===== src/rtl/derandomizer_if.sv =====
// Symbol-stream bundle between the demapper, the derandomizer and the frame buffer.
// The master drives received symbols; the slave returns derandomized payload and lock status.
interface derandomizer_if;
    logic [1:0] i_sym;
    logic       i_valid;
    logic [1:0] o_data;
    logic       o_valid;
    logic       o_sof;
    logic       o_lock;
    logic       o_asm_miss;

    modport master (
        output i_sym, i_valid,
        input  o_data, o_valid, o_sof, o_lock, o_asm_miss
    );

    modport slave (
        input  i_sym, i_valid,
        output o_data, o_valid, o_sof, o_lock, o_asm_miss
    );
endinterface


===== src/rtl/derandomizer.sv =====
// CCSDS Gold-sequence derandomizer: finds the ASM, restarts the x/y PRN at every frame
// and XORs it onto the 2-bit payload symbols, keeping lock through a miss flywheel.
module derandomizer #(
    parameter int                   ASM_LEN    = 16,
    parameter logic [2*ASM_LEN-1:0] ASM        = 32'h1ACFFC1D,
    parameter int                   FRAME_SYMS = 64,
    parameter int                   MISS_MAX   = 2
) (
    input  logic          i_clk,
    input  logic          i_reset,
    derandomizer_if.slave bus
);
    localparam int CNT_MAX = (FRAME_SYMS > ASM_LEN) ? FRAME_SYMS : ASM_LEN;
    localparam int CNT_W   = $clog2(CNT_MAX);
    localparam int MISS_W  = (MISS_MAX > 0) ? $clog2(MISS_MAX + 1) : 1;
    localparam int HIST_W  = 2 * ASM_LEN - 2;

    localparam logic [CNT_W-1:0]  LAST_DATA = CNT_W'(FRAME_SYMS - 1);
    localparam logic [CNT_W-1:0]  LAST_ASM  = CNT_W'(ASM_LEN - 1);
    localparam logic [MISS_W-1:0] MISS_LIM  = MISS_W'(MISS_MAX);
    localparam logic [17:0]       X_SEED    = 18'h00001;
    localparam logic [17:0]       Y_SEED    = 18'h3FFFF;

    typedef enum logic [1:0] {
        SEARCH = 2'd0,
        DATA   = 2'd1,
        CHECK  = 2'd2
    } state_t;

    state_t               state, state_nx;
    logic [HIST_W-1:0]    hist, hist_nx;
    logic [2*ASM_LEN-1:0] win_nx;
    logic                 match;
    logic [CNT_W-1:0]     cnt, cnt_nx;
    logic [MISS_W-1:0]    miss, miss_nx;
    logic [17:0]          x, x_nx, y, y_nx;
    logic [1:0]           prn;

    logic [1:0] data_q, data_nx;
    logic       valid_q, valid_nx;
    logic       sof_q, sof_nx;
    logic       lock_q;
    logic       amiss_q, amiss_nx;

    function automatic logic [17:0] x_step(input logic [17:0] v);
        return {v[7] ^ v[0], v[17:1]};
    endfunction

    function automatic logic [17:0] y_step(input logic [17:0] v);
        return {v[10] ^ v[7] ^ v[5] ^ v[0], v[17:1]};
    endfunction

    // The window holds the previous ASM_LEN-1 symbols; the match includes the symbol arriving now.
    assign win_nx = {hist, bus.i_sym};
    assign match  = (win_nx == ASM);
    assign prn    = {x[4] ^ x[6] ^ x[15] ^ (^{y[15:8], y[6:5]}), x[0] ^ y[0]};

    always_comb begin
        state_nx = state;
        hist_nx  = hist;
        cnt_nx   = cnt;
        miss_nx  = miss;
        x_nx     = x;
        y_nx     = y;
        data_nx  = '0;
        valid_nx = 1'b0;
        sof_nx   = 1'b0;
        amiss_nx = 1'b0;
        if (bus.i_valid) begin
            hist_nx = win_nx[HIST_W-1:0];
            case (state)
                SEARCH: begin
                    if (match) begin
                        x_nx     = X_SEED;
                        y_nx     = Y_SEED;
                        cnt_nx   = '0;
                        state_nx = DATA;
                    end
                end
                DATA: begin
                    data_nx  = bus.i_sym ^ prn;
                    valid_nx = 1'b1;
                    sof_nx   = (cnt == '0);
                    x_nx     = x_step(x);
                    y_nx     = y_step(y);
                    if (cnt == LAST_DATA) begin
                        cnt_nx   = '0;
                        state_nx = CHECK;
                    end else begin
                        cnt_nx = cnt + 1'b1;
                    end
                end
                CHECK: begin
                    if (cnt == LAST_ASM) begin
                        cnt_nx   = '0;
                        x_nx     = X_SEED;
                        y_nx     = Y_SEED;
                        state_nx = DATA;
                        if (match) begin
                            miss_nx = '0;
                        end else begin
                            amiss_nx = 1'b1;
                            // Flywheel: keep framing blind until too many consecutive misses.
                            if (miss >= MISS_LIM) begin
                                miss_nx  = '0;
                                state_nx = SEARCH;
                            end else begin
                                miss_nx = miss + 1'b1;
                            end
                        end
                    end else begin
                        cnt_nx = cnt + 1'b1;
                    end
                end
                default: state_nx = SEARCH;
            endcase
        end
    end

    always_ff @(posedge i_clk or posedge i_reset) begin
        if (i_reset) begin
            state <= SEARCH;
        end else begin
            state <= state_nx;
        end
    end

    // Output stage: everything the frame buffer sees is registered one cycle after acceptance.
    always_ff @(posedge i_clk or posedge i_reset) begin
        if (i_reset) begin
            hist    <= '0;
            cnt     <= '0;
            miss    <= '0;
            x       <= X_SEED;
            y       <= Y_SEED;
            data_q  <= '0;
            valid_q <= 1'b0;
            sof_q   <= 1'b0;
            lock_q  <= 1'b0;
            amiss_q <= 1'b0;
        end else begin
            hist    <= hist_nx;
            cnt     <= cnt_nx;
            miss    <= miss_nx;
            x       <= x_nx;
            y       <= y_nx;
            data_q  <= data_nx;
            valid_q <= valid_nx;
            sof_q   <= sof_nx;
            lock_q  <= (state_nx != SEARCH);
            amiss_q <= amiss_nx;
        end
    end

    assign bus.o_data     = data_q;
    assign bus.o_valid    = valid_q;
    assign bus.o_sof      = sof_q;
    assign bus.o_lock     = lock_q;
    assign bus.o_asm_miss = amiss_q;
endmodule


===== src/flat_wrapper.sv =====
// flat-port wrapper written by rule: the top's interface ports become plain ports
module derandomizer_flat 
#(
    parameter int                   ASM_LEN    = 16,
    parameter logic [2*ASM_LEN-1:0] ASM        = 32'h1ACFFC1D,
    parameter int                   FRAME_SYMS = 64,
    parameter int                   MISS_MAX   = 2
)
  (i_clk, i_reset, bus_i_sym, bus_i_valid, bus_o_data, bus_o_valid, bus_o_sof, bus_o_lock, bus_o_asm_miss);
  derandomizer_if bus_i ();
  input  logic i_clk;
  input  logic i_reset;
  input wire logic [$bits(bus_i.i_sym)-1:0] bus_i_sym;
  input wire logic [$bits(bus_i.i_valid)-1:0] bus_i_valid;
  output wire logic [$bits(bus_i.o_data)-1:0] bus_o_data;
  output wire logic [$bits(bus_i.o_valid)-1:0] bus_o_valid;
  output wire logic [$bits(bus_i.o_sof)-1:0] bus_o_sof;
  output wire logic [$bits(bus_i.o_lock)-1:0] bus_o_lock;
  output wire logic [$bits(bus_i.o_asm_miss)-1:0] bus_o_asm_miss;
  assign bus_i.i_sym = bus_i_sym;
  assign bus_i.i_valid = bus_i_valid;
  assign bus_o_data = bus_i.o_data;
  assign bus_o_valid = bus_i.o_valid;
  assign bus_o_sof = bus_i.o_sof;
  assign bus_o_lock = bus_i.o_lock;
  assign bus_o_asm_miss = bus_i.o_asm_miss;
  derandomizer #(.ASM_LEN(ASM_LEN), .ASM(ASM), .FRAME_SYMS(FRAME_SYMS), .MISS_MAX(MISS_MAX)) u_core (.i_clk(i_clk), .i_reset(i_reset), .bus(bus_i));
endmodule

===== config.mk =====
export PLATFORM = ihp-sg13g2
export DESIGN_NAME = derandomizer_flat
export DESIGN_NICKNAME = d
export VERILOG_FILES = /design/src/rtl/derandomizer_if.sv /design/src/rtl/derandomizer.sv /design/src/flat_wrapper.sv
export SDC_FILE = /design/constraint.sdc
export NUM_CORES = 1
export LEC_CHECK = 0
export BUFFER_PORTS_ARGS = -buffer_cell sg13g2_buf_2
export CAP_MARGIN = 5
export CELL_PAD_IN_SITES_DETAIL_PLACEMENT = 2
export CELL_PAD_IN_SITES_GLOBAL_PLACEMENT = 2
export CORE_MARGIN = 20
export CORE_UTILIZATION = 44
export CTS_BUF_LIST = sg13g2_buf_8 sg13g2_buf_16
export CTS_CLUSTER_SIZE = 8
export DETAILED_ROUTE_END_ITERATION = 16
export GPL_TIMING_DRIVEN = 0
export PLACE_DENSITY = 0.87
export SLEW_MARGIN = 20
export SYNTH_ARGS = -nofsm -noshare
export SYNTH_HDL_FRONTEND = slang
export SYNTH_SLANG_ARGS = --single-unit
export TNS_END_PERCENT = 5

===== constraint.sdc =====
create_clock -name i_clk -period 2.4 [get_ports i_clk]
set_clock_uncertainty 0.1 [all_clocks]
set_input_delay 0.24 -clock i_clk [delete_from_list [all_inputs] [get_ports i_clk]]
set_output_delay 0.24 -clock i_clk [all_outputs]
set_load 0.01 [all_outputs]

==> flow_summary.html, run 1 <==
<table>
<tr><th>Metric</th><th>Value</th></tr>
<tr><th colspan="2">Worst hold path</th></tr>
<tr><td>Hold endpoint</td><td>u_core.hist[1]$_DFFE_PP0P_</td></tr>
<tr><td>Class of the most critical hold timing path</td><td>in2reg</td></tr>
<tr><td>Number of cells on the worst hold path</td><td>3</td></tr>
<tr><td>Startpoint of the worst hold path</td><td>bus_i_sym[1]</td></tr>
<tr><th colspan="2">Floorplan</th></tr>
<tr><td>Effective utilization at floorplan</td><td>46.3%</td></tr>
<tr><td>Placeable core area</td><td>0.0143 mm²</td></tr>
<tr><td>Tapcells</td><td>0</td></tr>
<tr><td>Cell Rows</td><td>31</td></tr>
<tr><td>I/O pin total</td><td>11</td></tr>
<tr><td>Area enclosed by the die boundary</td><td>0.0265 mm²</td></tr>
<tr><td>Chip height</td><td>163 µm</td></tr>
<tr><td>Die Span X</td><td>163 µm</td></tr>
<tr><th colspan="2">Drt</th></tr>
<tr><td>Per-cell via count in the routed design</td><td>6.76</td></tr>
<tr><td>Final routed wire length divided by cell count</td><td>33.8 µm</td></tr>
<tr><td>DRC violations left</td><td>0</td></tr>
<tr><td>Number of vias in the routed layout</td><td>2590</td></tr>
<tr><td>Iter 0 DRT Violations</td><td>132</td></tr>
<tr><td>Routed wire length</td><td>12900 µm</td></tr>
<tr><td>Count of antenna-violating nets left after detailed routing</td><td>0</td></tr>
<tr><td>Initial DRT Pass Iterations</td><td>4</td></tr>
<tr><th colspan="2">Run</th></tr>
<tr><td>Number of violations of the max-capacitance limit</td><td>0</td></tr>
<tr><th colspan="2">Clocking</th></tr>
<tr><td>Post-cts sizing count</td><td>0</td></tr>
<tr><td>Clock transition at the registers of the reported paths</td><td>0.03 ns</td></tr>
<tr><td>H-tree Lvls</td><td>4</td></tr>
<tr><td>CTS Sinks</td><td>82</td></tr>
<tr><td>Post-CTS repair timing setup buffer count</td><td>0</td></tr>
<tr><td>Number of hold buffers added after cts</td><td>0</td></tr>
<tr><td>Root Buffer Master</td><td>buf_8</td></tr>
<tr><td>Clock Path Buffers</td><td>2</td></tr>
<tr><td>Cts bufs inserted</td><td>17</td></tr>
<tr><td>CTS tree</td><td>done</td></tr>
<tr><td>Clk Latency, worst-skew pair</td><td>0.30 ns</td></tr>
<tr><th colspan="2">Pwr</th></tr>
<tr><td>Total power divided by cell area</td><td>679 mW/mm²</td></tr>
<tr><td>Peak supply drop</td><td>14.1 mV</td></tr>
<tr><td>Static Leak</td><td>464 nW</td></tr>
<tr><th colspan="2">Synth</th></tr>
<tr><td>Yosys top cell area share</td><td>60.4%</td></tr>
<tr><td>Post-synthesis instance area</td><td>0.00665 mm²</td></tr>
<tr><td>Mapped Cells</td><td>318</td></tr>
<tr><td>Sequential fraction of the synthesis area</td><td>60.4%</td></tr>
<tr><td>Number of distinct library cells after synthesis</td><td>29</td></tr>
<tr><td>Number of storage elements in the synthesis netlist</td><td>82</td></tr>
<tr><td>Synth area leader</td><td>dfrbpq_1</td></tr>
<tr><td>Area contributors post-synth</td><td>dfrbpq_1 60%, a21o_1 7.5%, mux2_1 7.1%</td></tr>
<tr><td>Total nets after synthesis</td><td>323</td></tr>
<tr><td>Yosys synthesis warning count</td><td>1</td></tr>
<tr><td>Mean cell area of the mapped netlist</td><td>20.9 µm²</td></tr>
<tr><th colspan="2">Worst setup path</th></tr>
<tr><td>End of the worst register-to-register path</td><td>u_core.x[0]$_DFFE_PP1P_</td></tr>
<tr><td>Buffers plus inverters on the worst setup path</td><td>4</td></tr>
<tr><td>Max stage delay cell, worst path</td><td>and4_1</td></tr>
<tr><td>Maximum fanout encountered on the critical timing path</td><td>8</td></tr>
<tr><td>Register-to-Register Path Depth</td><td>10</td></tr>
<tr><td>Category of the worst setup path launch point</td><td>flip-flop</td></tr>
<tr><td>Type of destination of the critical path</td><td>flip-flop</td></tr>
<tr><td>Cell family with most CP delay</td><td>simple AND/OR/NAND/NOR gates</td></tr>
<tr><td>Critical Path RT</td><td>2.48 ns</td></tr>
<tr><td>Cell-by-cell trace of the critical path</td><td>nand4_1 -&gt; nor4_1 -&gt; and4_1 -&gt; nand3_1 -&gt; a21o_1 -&gt; buf_4 -&gt; buf_1 -&gt; buf_8 -&gt; buf_1 -&gt; a21o_1</td></tr>
<tr><td>CP arrival</td><td>2.16 ns</td></tr>
<tr><td>Biggest cell delay along the critical path</td><td>0.32 ns</td></tr>
<tr><td>Worst setup path category</td><td>reg2reg</td></tr>
<tr><td>Register-to-Register Setup Slack</td><td>0.32 ns</td></tr>
<tr><td>Startpoint of the worst-slack reg-to-reg timing path</td><td>u_core.hist[17]$_DFFE_PP0P_</td></tr>
<tr><th colspan="2">Final layout</th></tr>
<tr><td>Number of antenna cells inserted</td><td>0</td></tr>
<tr><td>Area of all sequential standard cells</td><td>0.00402 mm²</td></tr>
<tr><td>Post-route insts no fill</td><td>383</td></tr>
<tr><td>Fraction of layout instances using a drive strength above 1</td><td>8.36%</td></tr>
<tr><td>Area used by multi-input combinational logic</td><td>0.00239 mm²</td></tr>
<tr><td>Syn-to-layout area delta</td><td>16.4%</td></tr>
<tr><td>Fill cell total of the finished layout</td><td>812</td></tr>
<tr><td>Nets</td><td>376</td></tr>
<tr><th colspan="2">Placement</th></tr>
<tr><td>Dpl hpwl</td><td>8180 µm</td></tr>
<tr><td>Port Buffer Count</td><td>9</td></tr>
<tr><td>Total placed cells including tap cells</td><td>352</td></tr>
<tr><td>Placer Congestion</td><td>0.453</td></tr>
<tr><th colspan="2">STA</th></tr>
<tr><td>Time the worst path needs with I/O delays and setup</td><td>2.08 ns</td></tr>
<tr><td>Remaining max-slew budget at the tightest pin</td><td>88.6%</td></tr>
<tr><td>Final setup viols</td><td>0</td></tr>
<tr><td>Peak clock frequency supported by timing</td><td>480 MHz</td></tr>
<tr><td>Number of hold violations in the final report</td><td>0</td></tr>
<tr><td>Pins over their fanout limit</td><td>1</td></tr>
<tr><td>Worst Max-Slew Pin Slew</td><td>0.285 ns</td></tr>
<tr><td>Final clock period utilization by the worst path</td><td>86.7%</td></tr>
<tr><td>Final-layout setup total negative slack</td><td>0 ns</td></tr>
<tr><td>Pins Over Slew Limit</td><td>0</td></tr>
<tr><td>Unrepaired setup endpoints after global routing</td><td>false</td></tr>
<tr><th colspan="2">Status</th></tr>
<tr><td>Outcome</td><td>complete, but fails checks</td></tr>
<tr><td>Violations in the final reports</td><td>max-fanout violations</td></tr>
<tr><th colspan="2">Global route</th></tr>
<tr><td>Initial antenna violation count</td><td>0</td></tr>
<tr><td>Via count of the first global-routing pass</td><td>2797</td></tr>
<tr><td>Global-route wire length before repair</td><td>20300 µm</td></tr>
<tr><td>Pin count of the biggest net entering global routing</td><td>17</td></tr>
<tr><td>GR Util All Layers</td><td>6.99%</td></tr>
<tr><td>Gr ovfl total</td><td>0</td></tr>
</table>
flip-flops by register name (all words and copies together) (netlist names), 2 cells and up:
name               count
u_core.state           2
u_core.cnt             6
u_core.y              18
u_core.hist           30
u_core.x              18
u_core.bus.o_data      2
u_core.miss            2
synthesized netlist by cell type:
library cell and count:
dfrbpq_1 82, a21o_1 39, and2_1 38, mux2_1 26, nand2_1 18, xnor2_1 14
inv_1 12, nor2_1 11, o21ai_1 10, buf_1 9, nor4_1 7, a21oi_1 5
nand3_1 5, a22oi_1 4, nand2b_1 4, nand4_1 4, nor3_1 4, or2_1 4
xor2_1 4, and4_1 3, buf_8 3, nor2b_1 3, a221oi_1 2, buf_4 2
and3_1 1, buf_2 1, nand3b_1 1, or3_1 1, or4_1 1
per-layer routing:
layer	wire, µm	track usage [%]
Metal2	7650	19.4
Metal3	5160	9.71
Metal4	119	0.0346
Metal5	0	0
report_power, final:
| group | internal (mW) | switching [mW] |
|---|---|---|
| Sequential | 2.54 | 0.260 |
| Clock | 1.01 | 0.471 |
| Combinational | 0.506 | 0.458 |
cell families after synthesis:
| family | Yosys count | synth area share (%) |
|---|---|---|
| buffers and inverters | 27 | 3.60 |
| multiplexers | 26 | 7.10 |
| flip-flops | 82 | 60.4 |
| XOR/XNOR | 18 | 3.93 |
| AND/OR/NAND/NOR | 105 | 14.3 |
| AO/OA/AOI/OAI | 60 | 10.6 |
final cells by class:
class                   instances  area share (%)
clock inverters                14           0.985
flip-flops and latches         82            51.9
multi-input cells             209            30.9
plain buffers                  15            2.25
repair buffers                 34            3.40
clock buffers                  17            9.69
inverters                      12           0.844
placed cells by master (no fill, tap or decap), types with 2 or more instances in the layout:
cell      count
dfrbpq_1     82
a21o_1       39
and2_1       38
buf_1        34
inv_1        26
mux2_1       26
nand2_1      18
buf_16       16
xnor2_1      14
nor2_1       11
o21ai_1      10
buf_2        10
nor4_1        7
a21oi_1       5
nand3_1       5
nand4_1       4
nand2b_1      4
or2_1         4
a22oi_1       4
nor3_1        4
buf_8         4
xor2_1        4
nor2b_1       3
and4_1        3
buf_4         2
a221oi_1      2
worst max path at each step:
stage	from	endpoint	slack, ns	depth (start not counted)
after global routing	u_core.hist[17]$_DFFE_PP0P_	u_core.x[0]$_DFFE_PP1P_	0.17	10
final	u_core.hist[17]$_DFFE_PP0P_	u_core.x[0]$_DFFE_PP1P_	0.32	10
after CTS	u_core.hist[16]$_DFFE_PP0P_	u_core.y[12]$_DFFE_PP1P_	0.30	10
after detailed placement	u_core.hist[16]$_DFFE_PP0P_	u_core.x[8]$_DFFE_PP0P_	0.38	10
after global placement	i_reset	u_core.state[1]$_DFF_PP0_	-0.17	2
after floorplan	i_reset	u_core.bus.o_asm_miss$_DFF_PP0_	0.43	1
worst register-to-register path, delay by kind of cell, from the launching register on:
kind,cells,stage delay (ns)
flip-flops,1,0.21
buffers and inverters,4,0.58
AND/OR/NAND/NOR,4,0.79
AO/OA/AOI/OAI,2,0.28
stage by stage:
stage	hold WS (ns)	utilization [%]	worst slack, ns	power (mW)	cell area, µm²
after CTS	0.0608	53.9	0.299	5.28	7730
after global placement	0.174	46.9	-0.166	3.64	6730
final	0.0763	53.9	0.318	5.25	7730
after global routing	0.0621	53.9	0.174	5.46	7730
after floorplan	0.168	-	0.431	3.45	6650
after detailed placement	0.192	48.2	0.380	3.72	6910
Power figures use the tool's default switching activity.
==> inputs of run 2 (changes only) <==
Settings changed: RECOVER_POWER from default to 100.
==> run 2 against run 1 <==
The flow still finishes with violations (max-fanout violations). Routed wire length shrank 0.15%. Flip-flop and latch count is the same. First-iteration DRC count is 12% lower. Power decreased by 0.39%. Register-to-register slack lost 0.08 ns. Cell count stayed put. Design area decreased by 0.68%. Largest cell class unchanged. Largest power group unchanged.
==> flow_summary.html, run 2 (synthesized netlist as in run 1, its figures left out) <==
<table>
<tr><th>Metric</th><th>Value</th></tr>
<tr><th colspan="2">STA</th></tr>
<tr><td>Peak clock frequency supported by timing</td><td>463 MHz (-3.6%)</td></tr>
<tr><td>Pins over their fanout limit</td><td>1 (unchanged)</td></tr>
<tr><td>Worst hold slack</td><td>0.0760 ns (-0.000354 ns)</td></tr>
<tr><td>Pins Over Slew Limit</td><td>0 (unchanged)</td></tr>
<tr><td>Number of hold violations in the final report</td><td>0 (unchanged)</td></tr>
<tr><td>Remaining max-slew budget at the tightest pin</td><td>88.6% (about the same)</td></tr>
<tr><td>Unrepaired setup endpoints after global routing</td><td>false</td></tr>
<tr><td>Final clock period utilization by the worst path</td><td>90.0% (+3.2 points)</td></tr>
<tr><td>Final setup viols</td><td>0 (unchanged)</td></tr>
<tr><td>Worst Max-Slew Pin Slew</td><td>0.286 ns (+0.000970 ns)</td></tr>
<tr><td>Time the worst path needs with I/O delays and setup</td><td>2.16 ns (+0.0777 ns)</td></tr>
<tr><th colspan="2">Final layout</th></tr>
<tr><td>Fraction of layout instances using a drive strength above 1</td><td>5.74% (-2.6 points)</td></tr>
<tr><td>Number of antenna cells inserted</td><td>0 (unchanged)</td></tr>
<tr><td>Commonest non-fill, non-tap cell in the layout</td><td>dfrbpq_1</td></tr>
<tr><td>Post-route insts no fill</td><td>383 (unchanged)</td></tr>
<tr><td>Final design instance area without fill</td><td>0.00768 mm² (-0.68%)</td></tr>
<tr><td>Most used cells in the layout excluding fill and tap cells</td><td>82 x dfrbpq_1, 44 x buf_1, 39 x a21o_1</td></tr>
<tr><td>Number of flip-flops in the largest register</td><td>30 (unchanged)</td></tr>
<tr><td>Area used by multi-input combinational logic</td><td>0.00239 mm² (unchanged)</td></tr>
<tr><td>Nets</td><td>376 (unchanged)</td></tr>
<tr><td>Top Registers</td><td>u_core.hist: 30 flops, u_core.x: 18 flops, u_core.y: 18 flops</td></tr>
<tr><td>Area of all sequential standard cells</td><td>0.00402 mm² (unchanged)</td></tr>
<tr><td>Core utilization of the finished layout</td><td>53.6% (-0.37 points)</td></tr>
<tr><td>Register with the highest flop count</td><td>u_core.hist</td></tr>
<tr><td>Fill cell total of the finished layout</td><td>818 (+0.74%)</td></tr>
<tr><td>Syn-to-layout area delta</td><td>15.6%</td></tr>
<tr><th colspan="2">Clocking</th></tr>
<tr><td>Post-cts sizing count</td><td>0 (unchanged)</td></tr>
<tr><td>CTS tree</td><td>done</td></tr>
<tr><td>Clock Path Buffers</td><td>2 (unchanged)</td></tr>
<tr><td>Number of hold buffers added after cts</td><td>0 (unchanged)</td></tr>
<tr><td>CTS Sinks</td><td>82 (unchanged)</td></tr>
<tr><td>Cts bufs inserted</td><td>17 (unchanged)</td></tr>
<tr><td>Root Buffer Master</td><td>buf_8</td></tr>
<tr><td>Clk Latency, worst-skew pair</td><td>0.29 ns (about the same)</td></tr>
<tr><td>Post-CTS repair timing setup buffer count</td><td>0 (unchanged)</td></tr>
<tr><td>H-tree Lvls</td><td>4 (unchanged)</td></tr>
<tr><td>Clock transition at the registers of the reported paths</td><td>0.03 ns (about the same)</td></tr>
<tr><th colspan="2">Global route</th></tr>
<tr><td>Global-route wire length before repair</td><td>20300 µm (unchanged)</td></tr>
<tr><td>Pin count of the biggest net entering global routing</td><td>17 (unchanged)</td></tr>
<tr><td>Gr ovfl total</td><td>0 (unchanged)</td></tr>
<tr><td>GR Util All Layers</td><td>6.99% (unchanged)</td></tr>
<tr><td>Initial antenna violation count</td><td>0 (unchanged)</td></tr>
<tr><td>Via count of the first global-routing pass</td><td>2797 (unchanged)</td></tr>
<tr><th colspan="2">Floorplan</th></tr>
<tr><td>Placeable core area</td><td>0.0143 mm² (unchanged)</td></tr>
<tr><td>I/O pin total</td><td>11 (unchanged)</td></tr>
<tr><td>Area enclosed by the die boundary</td><td>0.0265 mm² (unchanged)</td></tr>
<tr><td>Die Span X</td><td>163 µm (unchanged)</td></tr>
<tr><td>Effective utilization at floorplan</td><td>46.3% (unchanged)</td></tr>
<tr><td>Chip height</td><td>163 µm (unchanged)</td></tr>
<tr><td>Cell Rows</td><td>31 (unchanged)</td></tr>
<tr><td>Tapcells</td><td>0 (unchanged)</td></tr>
<tr><th colspan="2">Placement</th></tr>
<tr><td>Total placed cells including tap cells</td><td>352 (unchanged)</td></tr>
<tr><td>Placer Congestion</td><td>0.453 (unchanged)</td></tr>
<tr><td>Post-DP Area</td><td>0.00691 mm² (unchanged)</td></tr>
<tr><td>Dpl hpwl</td><td>8180 µm (unchanged)</td></tr>
<tr><td>Port Buffer Count</td><td>9 (unchanged)</td></tr>
<tr><th colspan="2">Worst setup path</th></tr>
<tr><td>CP arrival</td><td>2.24 ns (+0.08 ns)</td></tr>
<tr><td>Category of the worst setup path launch point</td><td>flip-flop</td></tr>
<tr><td>Startpoint of the worst-slack reg-to-reg timing path</td><td>u_core.cnt[0]$_DFFE_PP0P_</td></tr>
<tr><td>End of the worst register-to-register path</td><td>u_core.x[0]$_DFFE_PP1P_</td></tr>
<tr><td>Register-to-Register Setup Slack</td><td>0.24 ns (-0.08 ns)</td></tr>
<tr><td>Register-to-Register Path Depth</td><td>12 (+2)</td></tr>
<tr><td>Maximum fanout encountered on the critical timing path</td><td>8 (unchanged)</td></tr>
<tr><td>CP Capture Point</td><td>u_core.x[0]$_DFFE_PP1P_</td></tr>
<tr><td>Worst setup path category</td><td>reg2reg</td></tr>
<tr><td>Start point of the critical path</td><td>u_core.cnt[0]$_DFFE_PP0P_</td></tr>
<tr><td>Type of destination of the critical path</td><td>flip-flop</td></tr>
<tr><td>Critical Path RT</td><td>2.48 ns (about the same)</td></tr>
<tr><th colspan="2">Pwr</th></tr>
<tr><td>Clock share of power</td><td>28.5% (+0.2 points)</td></tr>
<tr><td>Internal Pwr Total</td><td>4.04 mW (-0.52%)</td></tr>
<tr><td>Power share of the sequential group</td><td>53.6% (+0.2 points)</td></tr>
<tr><td>Logic pwr share</td><td>18.0% (-0.3 points)</td></tr>
<tr><td>Peak supply drop</td><td>14.2 mV (+0.51%)</td></tr>
<tr><td>Static Leak</td><td>465 nW (+0.27%)</td></tr>
<tr><td>Switching share of power</td><td>22.7% (+0.097 points)</td></tr>
<tr><td>Switching power total</td><td>1.19 mW (about the same)</td></tr>
<tr><td>Total power divided by cell area</td><td>681 mW/mm² (+0.29%)</td></tr>
<tr><th colspan="2">Drt</th></tr>
<tr><td>DRC violations left</td><td>0 (unchanged)</td></tr>
<tr><td>Final routed wire length divided by cell count</td><td>33.7 µm (-0.15%)</td></tr>
<tr><td>Count of antenna-violating nets left after detailed routing</td><td>0 (unchanged)</td></tr>
<tr><td>Number of vias in the routed layout</td><td>2583 (-0.27%)</td></tr>
<tr><td>Iter 0 DRT Violations</td><td>116 (-12%)</td></tr>
<tr><td>Routed wire length</td><td>12900 µm (-0.15%)</td></tr>
<tr><td>Initial DRT Pass Iterations</td><td>4 (unchanged)</td></tr>
<tr><td>Per-cell via count in the routed design</td><td>6.74 (-0.27%)</td></tr>
<tr><th colspan="2">Run</th></tr>
<tr><td>Number of violations of the max-capacitance limit</td><td>0 (unchanged)</td></tr>
<tr><th colspan="2">Worst hold path</th></tr>
<tr><td>Startpoint of the worst hold path</td><td>bus_i_sym[1]</td></tr>
<tr><td>Class of the most critical hold timing path</td><td>in2reg</td></tr>
<tr><th colspan="2">Status</th></tr>
<tr><td>Outcome</td><td>complete, but fails checks</td></tr>
<tr><td>Violations in the final reports</td><td>max-fanout violations</td></tr>
</table>
==> run 2: worst min path at each step <==
| stage | depth (start not counted) | to |
|---|---|---|
| global placement | 2 | u_core.hist[3]$_DFFE_PP0P_ |
| floorplan | 2 | u_core.hist[3]$_DFFE_PP0P_ |
| detailed placement | 2 | u_core.hist[3]$_DFFE_PP0P_ |
| global route | 2 | u_core.hist[0]$_DFFE_PP0P_ |
| finish | 3 | u_core.hist[1]$_DFFE_PP0P_ |
| CTS | 3 | u_core.hist[1]$_DFFE_PP0P_ |
==> run 2: through the flow <==
stage | setup slack [ns] | power [mW] | TNS (ns)
after floorplan | 0.431 | 3.45 | 0
after global placement | -0.166 | 3.64 | -12.50
after detailed placement | 0.380 | 3.72 | 0
after CTS | 0.299 | 5.28 | 0
after global routing | 0.124 | 5.44 | 0
final | 0.241 | 5.23 | 0
==> run 2: power by group through the flow <==
stage / Clock, mW / Combinational [mW] / Sequential, mW
floorplan: 0 / 0.717 / 2.73
global placement: 0 / 0.851 / 2.79
detailed placement: 0 / 0.915 / 2.80
CTS: 1.50 / 0.969 / 2.81
global route: 1.56 / 1.03 / 2.85
finish: 1.49 / 0.940 / 2.80
==> run 2: worst max-delay path: stages (launching register included) <==
cell and delay, ns:
dfrbpq_1 0.17, buf_4 0.09, buf_1 0.16, and4_1 0.17
buf_1 0.14, nand2_1 0.19, and2_1 0.13, a21o_1 0.11
buf_1 0.10, buf_1 0.19, buf_1 0.16, buf_1 0.18
a21o_1 0.15
==> run 2: layout make-up <==
class,instances,share of cell area [%]
flip-flops and latches,82,52.3
repair buffers,34,3.28
plain buffers,15,1.72
multi-input cells,209,31.1
clock buffers,17,9.75
inverters,12,0.850
clock inverters,14,0.992
==> run 2: layer usage <==
metal | part of all wire (%) | track usage [%] | wire [µm]
Metal5 | 0 | 0 | 0
Metal4 | 1.1 | 0.0346 | 141
Metal3 | 40 | 9.71 | 5140
Metal2 | 59 | 19.4 | 7630
==> inputs of run 3 (changes only) <==
Settings changed: MAX_ROUTING_LAYER from default to Metal4, RECOVER_POWER 100 to default.
Clock period 2.4 ns to 2.2 ns, I/O delays scaled along.
==> run 3 against run 2 <==
The flow still finishes with violations (max-fanout violations). Non-clock buffer count is the same. Register-to-register slack lost 0.095 ns. Sequential share of layout area shrank 0.44 points. Fmax grew 5.1%. Sequential power grew 9.3%. Die area is the same. Power grew 9.5%. Largest cell class unchanged.
==> flow_summary.html, run 3 (synthesized netlist as in run 1, its figures left out) <==
<table>
<tr><th>Metric</th><th>Value</th></tr>
<tr><th colspan="2">Final layout</th></tr>
<tr><td>Number of antenna cells inserted</td><td>0 (unchanged)</td></tr>
<tr><td>Register with the highest flop count</td><td>u_core.hist</td></tr>
<tr><td>Post-route insts no fill</td><td>383 (unchanged)</td></tr>
<tr><td>Commonest non-fill, non-tap cell in the layout</td><td>dfrbpq_1</td></tr>
<tr><td>Nets</td><td>376 (unchanged)</td></tr>
<tr><td>Number of flip-flops in the largest register</td><td>30 (unchanged)</td></tr>
<tr><td>Fraction of layout instances using a drive strength above 1</td><td>8.88% (+3.1 points)</td></tr>
<tr><td>Most used cells in the layout excluding fill and tap cells</td><td>82 x dfrbpq_1, 39 x a21o_1, 38 x and2_1</td></tr>
<tr><td>Syn-to-layout area delta</td><td>16.6%</td></tr>
<tr><td>Top Registers</td><td>u_core.hist: 30 flops, u_core.x: 18 flops, u_core.y: 18 flops</td></tr>
<tr><th colspan="2">Worst hold path</th></tr>
<tr><td>Number of cells on the worst hold path</td><td>2 (-1)</td></tr>
<tr><td>Startpoint of the worst hold path</td><td>bus_i_sym[0]</td></tr>
<tr><td>Hold endpoint</td><td>u_core.hist[0]$_DFFE_PP0P_</td></tr>
<tr><td>Class of the most critical hold timing path</td><td>in2reg</td></tr>
<tr><th colspan="2">Worst setup path</th></tr>
<tr><td>Register-to-Register Path Depth</td><td>12 (unchanged)</td></tr>
<tr><td>Critical Path RT</td><td>2.28 ns (-0.20 ns)</td></tr>
<tr><td>CP arrival</td><td>2.13 ns (-0.11 ns)</td></tr>
<tr><td>Worst setup path category</td><td>reg2reg</td></tr>
<tr><td>Register-to-Register Setup Slack</td><td>0.15 ns (-0.10 ns)</td></tr>
<tr><td>Maximum fanout encountered on the critical timing path</td><td>8 (unchanged)</td></tr>
<tr><td>Type of destination of the critical path</td><td>flip-flop</td></tr>
<tr><td>Startpoint of the worst-slack reg-to-reg timing path</td><td>u_core.cnt[0]$_DFFE_PP0P_</td></tr>
<tr><td>End of the worst register-to-register path</td><td>u_core.y[12]$_DFFE_PP1P_</td></tr>
<tr><td>Category of the worst setup path launch point</td><td>flip-flop</td></tr>
<tr><th colspan="2">STA</th></tr>
<tr><td>Worst hold slack</td><td>0.0551 ns (-0.0208 ns)</td></tr>
<tr><td>Time the worst path needs with I/O delays and setup</td><td>2.05 ns (-0.105 ns)</td></tr>
<tr><td>Final setup viols</td><td>0 (unchanged)</td></tr>
<tr><td>Final clock period utilization by the worst path</td><td>93.4% (+3.4 points)</td></tr>
<tr><td>Worst Max-Slew Pin Slew</td><td>0.284 ns (-0.00202 ns)</td></tr>
<tr><td>Post-route worst setup slack</td><td>0.145 ns (-0.0953 ns)</td></tr>
<tr><td>Pins over their fanout limit</td><td>1 (unchanged)</td></tr>
<tr><td>Unrepaired setup endpoints after global routing</td><td>false</td></tr>
<tr><td>Pins Over Slew Limit</td><td>0 (unchanged)</td></tr>
<tr><td>Peak clock frequency supported by timing</td><td>487 MHz (+5.1%)</td></tr>
<tr><td>Remaining max-slew budget at the tightest pin</td><td>88.7% (about the same)</td></tr>
<tr><td>Number of hold violations in the final report</td><td>0 (unchanged)</td></tr>
<tr><td>Final-layout setup total negative slack</td><td>0 ns (unchanged)</td></tr>
<tr><th colspan="2">Clocking</th></tr>
<tr><td>Clk Latency, worst-skew pair</td><td>0.30 ns (about the same)</td></tr>
<tr><td>Clock Path Buffers</td><td>2 (unchanged)</td></tr>
<tr><td>Root Buffer Master</td><td>buf_8</td></tr>
<tr><td>Cts bufs inserted</td><td>17 (unchanged)</td></tr>
<tr><td>Post-CTS repair timing setup buffer count</td><td>0 (unchanged)</td></tr>
<tr><td>CTS tree</td><td>done</td></tr>
<tr><td>Clock transition at the registers of the reported paths</td><td>0.03 ns (about the same)</td></tr>
<tr><td>Number of hold buffers added after cts</td><td>0 (unchanged)</td></tr>
<tr><td>H-tree Lvls</td><td>4 (unchanged)</td></tr>
<tr><td>Post-cts sizing count</td><td>0 (unchanged)</td></tr>
<tr><td>CTS Sinks</td><td>82 (unchanged)</td></tr>
<tr><th colspan="2">Drt</th></tr>
<tr><td>Per-cell via count in the routed design</td><td>6.74 (about the same)</td></tr>
<tr><td>Detail Route Metal3 WL</td><td>5110 µm (-0.60%)</td></tr>
<tr><td>Routed wire length</td><td>12900 µm (-0.15%)</td></tr>
<tr><td>Metal4 Wirelength</td><td>122 µm (-13%)</td></tr>
<tr><td>DRC violations left</td><td>0 (unchanged)</td></tr>
<tr><td>Iter 0 DRT Violations</td><td>151 (+30%)</td></tr>
<tr><td>Number of vias in the routed layout</td><td>2581 (-0.077%)</td></tr>
<tr><td>Count of antenna-violating nets left after detailed routing</td><td>0 (unchanged)</td></tr>
<tr><td>Final routed wire length divided by cell count</td><td>33.7 µm (-0.15%)</td></tr>
<tr><td>Initial DRT Pass Iterations</td><td>4 (unchanged)</td></tr>
<tr><td>WL Metal2</td><td>7660 µm (+0.41%)</td></tr>
<tr><th colspan="2">Global route</th></tr>
<tr><td>Initial antenna violation count</td><td>0 (unchanged)</td></tr>
<tr><td>GR Util All Layers</td><td>9.70% (+2.7 points)</td></tr>
<tr><td>Global-route wire length before repair</td><td>20400 µm (+0.43%)</td></tr>
<tr><td>Via count of the first global-routing pass</td><td>2827 (+1.1%)</td></tr>
<tr><td>Gr ovfl total</td><td>0 (unchanged)</td></tr>
<tr><td>Pin count of the biggest net entering global routing</td><td>17 (unchanged)</td></tr>
<tr><th colspan="2">Floorplan</th></tr>
<tr><td>Die Span X</td><td>163 µm (unchanged)</td></tr>
<tr><td>Area enclosed by the die boundary</td><td>0.0265 mm² (unchanged)</td></tr>
<tr><td>Placeable core area</td><td>0.0143 mm² (unchanged)</td></tr>
<tr><td>I/O pin total</td><td>11 (unchanged)</td></tr>
<tr><td>Tapcells</td><td>0 (unchanged)</td></tr>
<tr><td>Cell Rows</td><td>31 (unchanged)</td></tr>
<tr><td>Effective utilization at floorplan</td><td>46.3% (unchanged)</td></tr>
<tr><td>Chip height</td><td>163 µm (unchanged)</td></tr>
<tr><th colspan="2">Pwr</th></tr>
<tr><td>Clock share of power</td><td>28.3% (-0.2 points)</td></tr>
<tr><td>Switching share of power</td><td>22.6% (-0.094 points)</td></tr>
<tr><td>Logic pwr share</td><td>18.3% (+0.3 points)</td></tr>
<tr><td>Peak supply drop</td><td>15.4 mV (+8.3%)</td></tr>
<tr><td>Power share of the sequential group</td><td>53.4% (-0.2 points)</td></tr>
<tr><td>Total power divided by cell area</td><td>740 mW/mm² (+8.6%)</td></tr>
<tr><td>Switching power total</td><td>1.30 mW (+9.1%)</td></tr>
<tr><td>Internal Pwr Total</td><td>4.43 mW (+9.7%)</td></tr>
<tr><td>Overall Power</td><td>5.73 mW (+9.5%)</td></tr>
<tr><td>Static Leak</td><td>463 nW (-0.40%)</td></tr>
<tr><th colspan="2">Placement</th></tr>
<tr><td>Worst slack, placed</td><td>0.180 ns (-0.200 ns)</td></tr>
<tr><td>Placer Congestion</td><td>0.553 (+22%)</td></tr>
<tr><td>Dpl hpwl</td><td>8180 µm (unchanged)</td></tr>
<tr><td>Port Buffer Count</td><td>9 (unchanged)</td></tr>
<tr><td>Total placed cells including tap cells</td><td>352 (unchanged)</td></tr>
<tr><th colspan="2">Run</th></tr>
<tr><td>Number of violations of the max-capacitance limit</td><td>0 (unchanged)</td></tr>
<tr><th colspan="2">Status</th></tr>
<tr><td>Outcome</td><td>complete, but fails checks</td></tr>
<tr><td>Violations in the final reports</td><td>max-fanout violations</td></tr>
</table>
==> run 3: changes by cell type in the layout (fill, tap and decap cells not counted) <==
cell,change
and4_1,-1
buf_1,-10
buf_4,+1
buf_2,+7
and4_2,+1
buf_8,+2
nor4_1,-1
nor4_2,+1
==> run 3: per-layer routing <==
layer   GRT usage, %  part of all wire [%]  vias to the layer above
Metal5             -                     0                        -
Metal4        0.0346                  0.95                        0
Metal3          9.58                    40                       28
Metal2          19.5                    59                     1274
Metal1             -                     -                     1279
==> run 3: area by class of cell <==
class	count	area, µm²
repair buffers	34	263
fillers	811	6600
clock buffers	17	749
plain buffers	15	174
inverters	12	65.3
clock inverters	14	76.2
multi-input cells	209	2400
flip-flops and latches	82	4020
==> run 3: stage by stage <==
step	instance area, µm²	util [%]
2_1_floorplan	6650	-
3_3_place_gp	6730	46.9
3_5_place_dp	6910	48.2
4_1_cts	7730	53.9
5_1_grt	7750	54.0
6_report	7750	54.0
==> run 3: worst max-delay path by stage <==
stage | slack [ns] | from | depth (start not counted) | end
finish | 0.15 | u_core.cnt[0]$_DFFE_PP0P_ | 12 | u_core.y[12]$_DFFE_PP1P_
global route | 0.04 | u_core.cnt[0]$_DFFE_PP0P_ | 12 | u_core.y[12]$_DFFE_PP1P_
CTS | 0.1 | u_core.hist[16]$_DFFE_PP0P_ | 10 | u_core.y[12]$_DFFE_PP1P_
detailed placement | 0.18 | u_core.hist[16]$_DFFE_PP0P_ | 10 | u_core.x[8]$_DFFE_PP0P_
global placement | -0.35 | i_reset | 2 | u_core.state[1]$_DFF_PP0_
floorplan | 0.25 | i_reset | 1 | u_core.bus.o_asm_miss$_DFF_PP0_
==> run 3: worst max-delay path, cell delays in order, from the launching register on <==
cell and delay (ns):
dfrbpq_1 0.17, buf_4 0.09, buf_1 0.16, and4_1 0.18, buf_2 0.11, nand2_1 0.17, and2_1 0.13, a21o_1 0.11
buf_4 0.08, buf_1 0.20, buf_8 0.14, buf_1 0.15, a21o_1 0.15
==> run 3: power groups by stage <==
stage	combinational, mW	clock, mW	sequential (mW)
2_1_floorplan	0.782	0	2.98
3_3_place_gp	0.928	0	3.05
3_5_place_dp	0.998	0	3.06
4_1_cts	1.06	1.64	3.06
5_1_grt	1.15	1.70	3.11
6_report	1.05	1.62	3.06
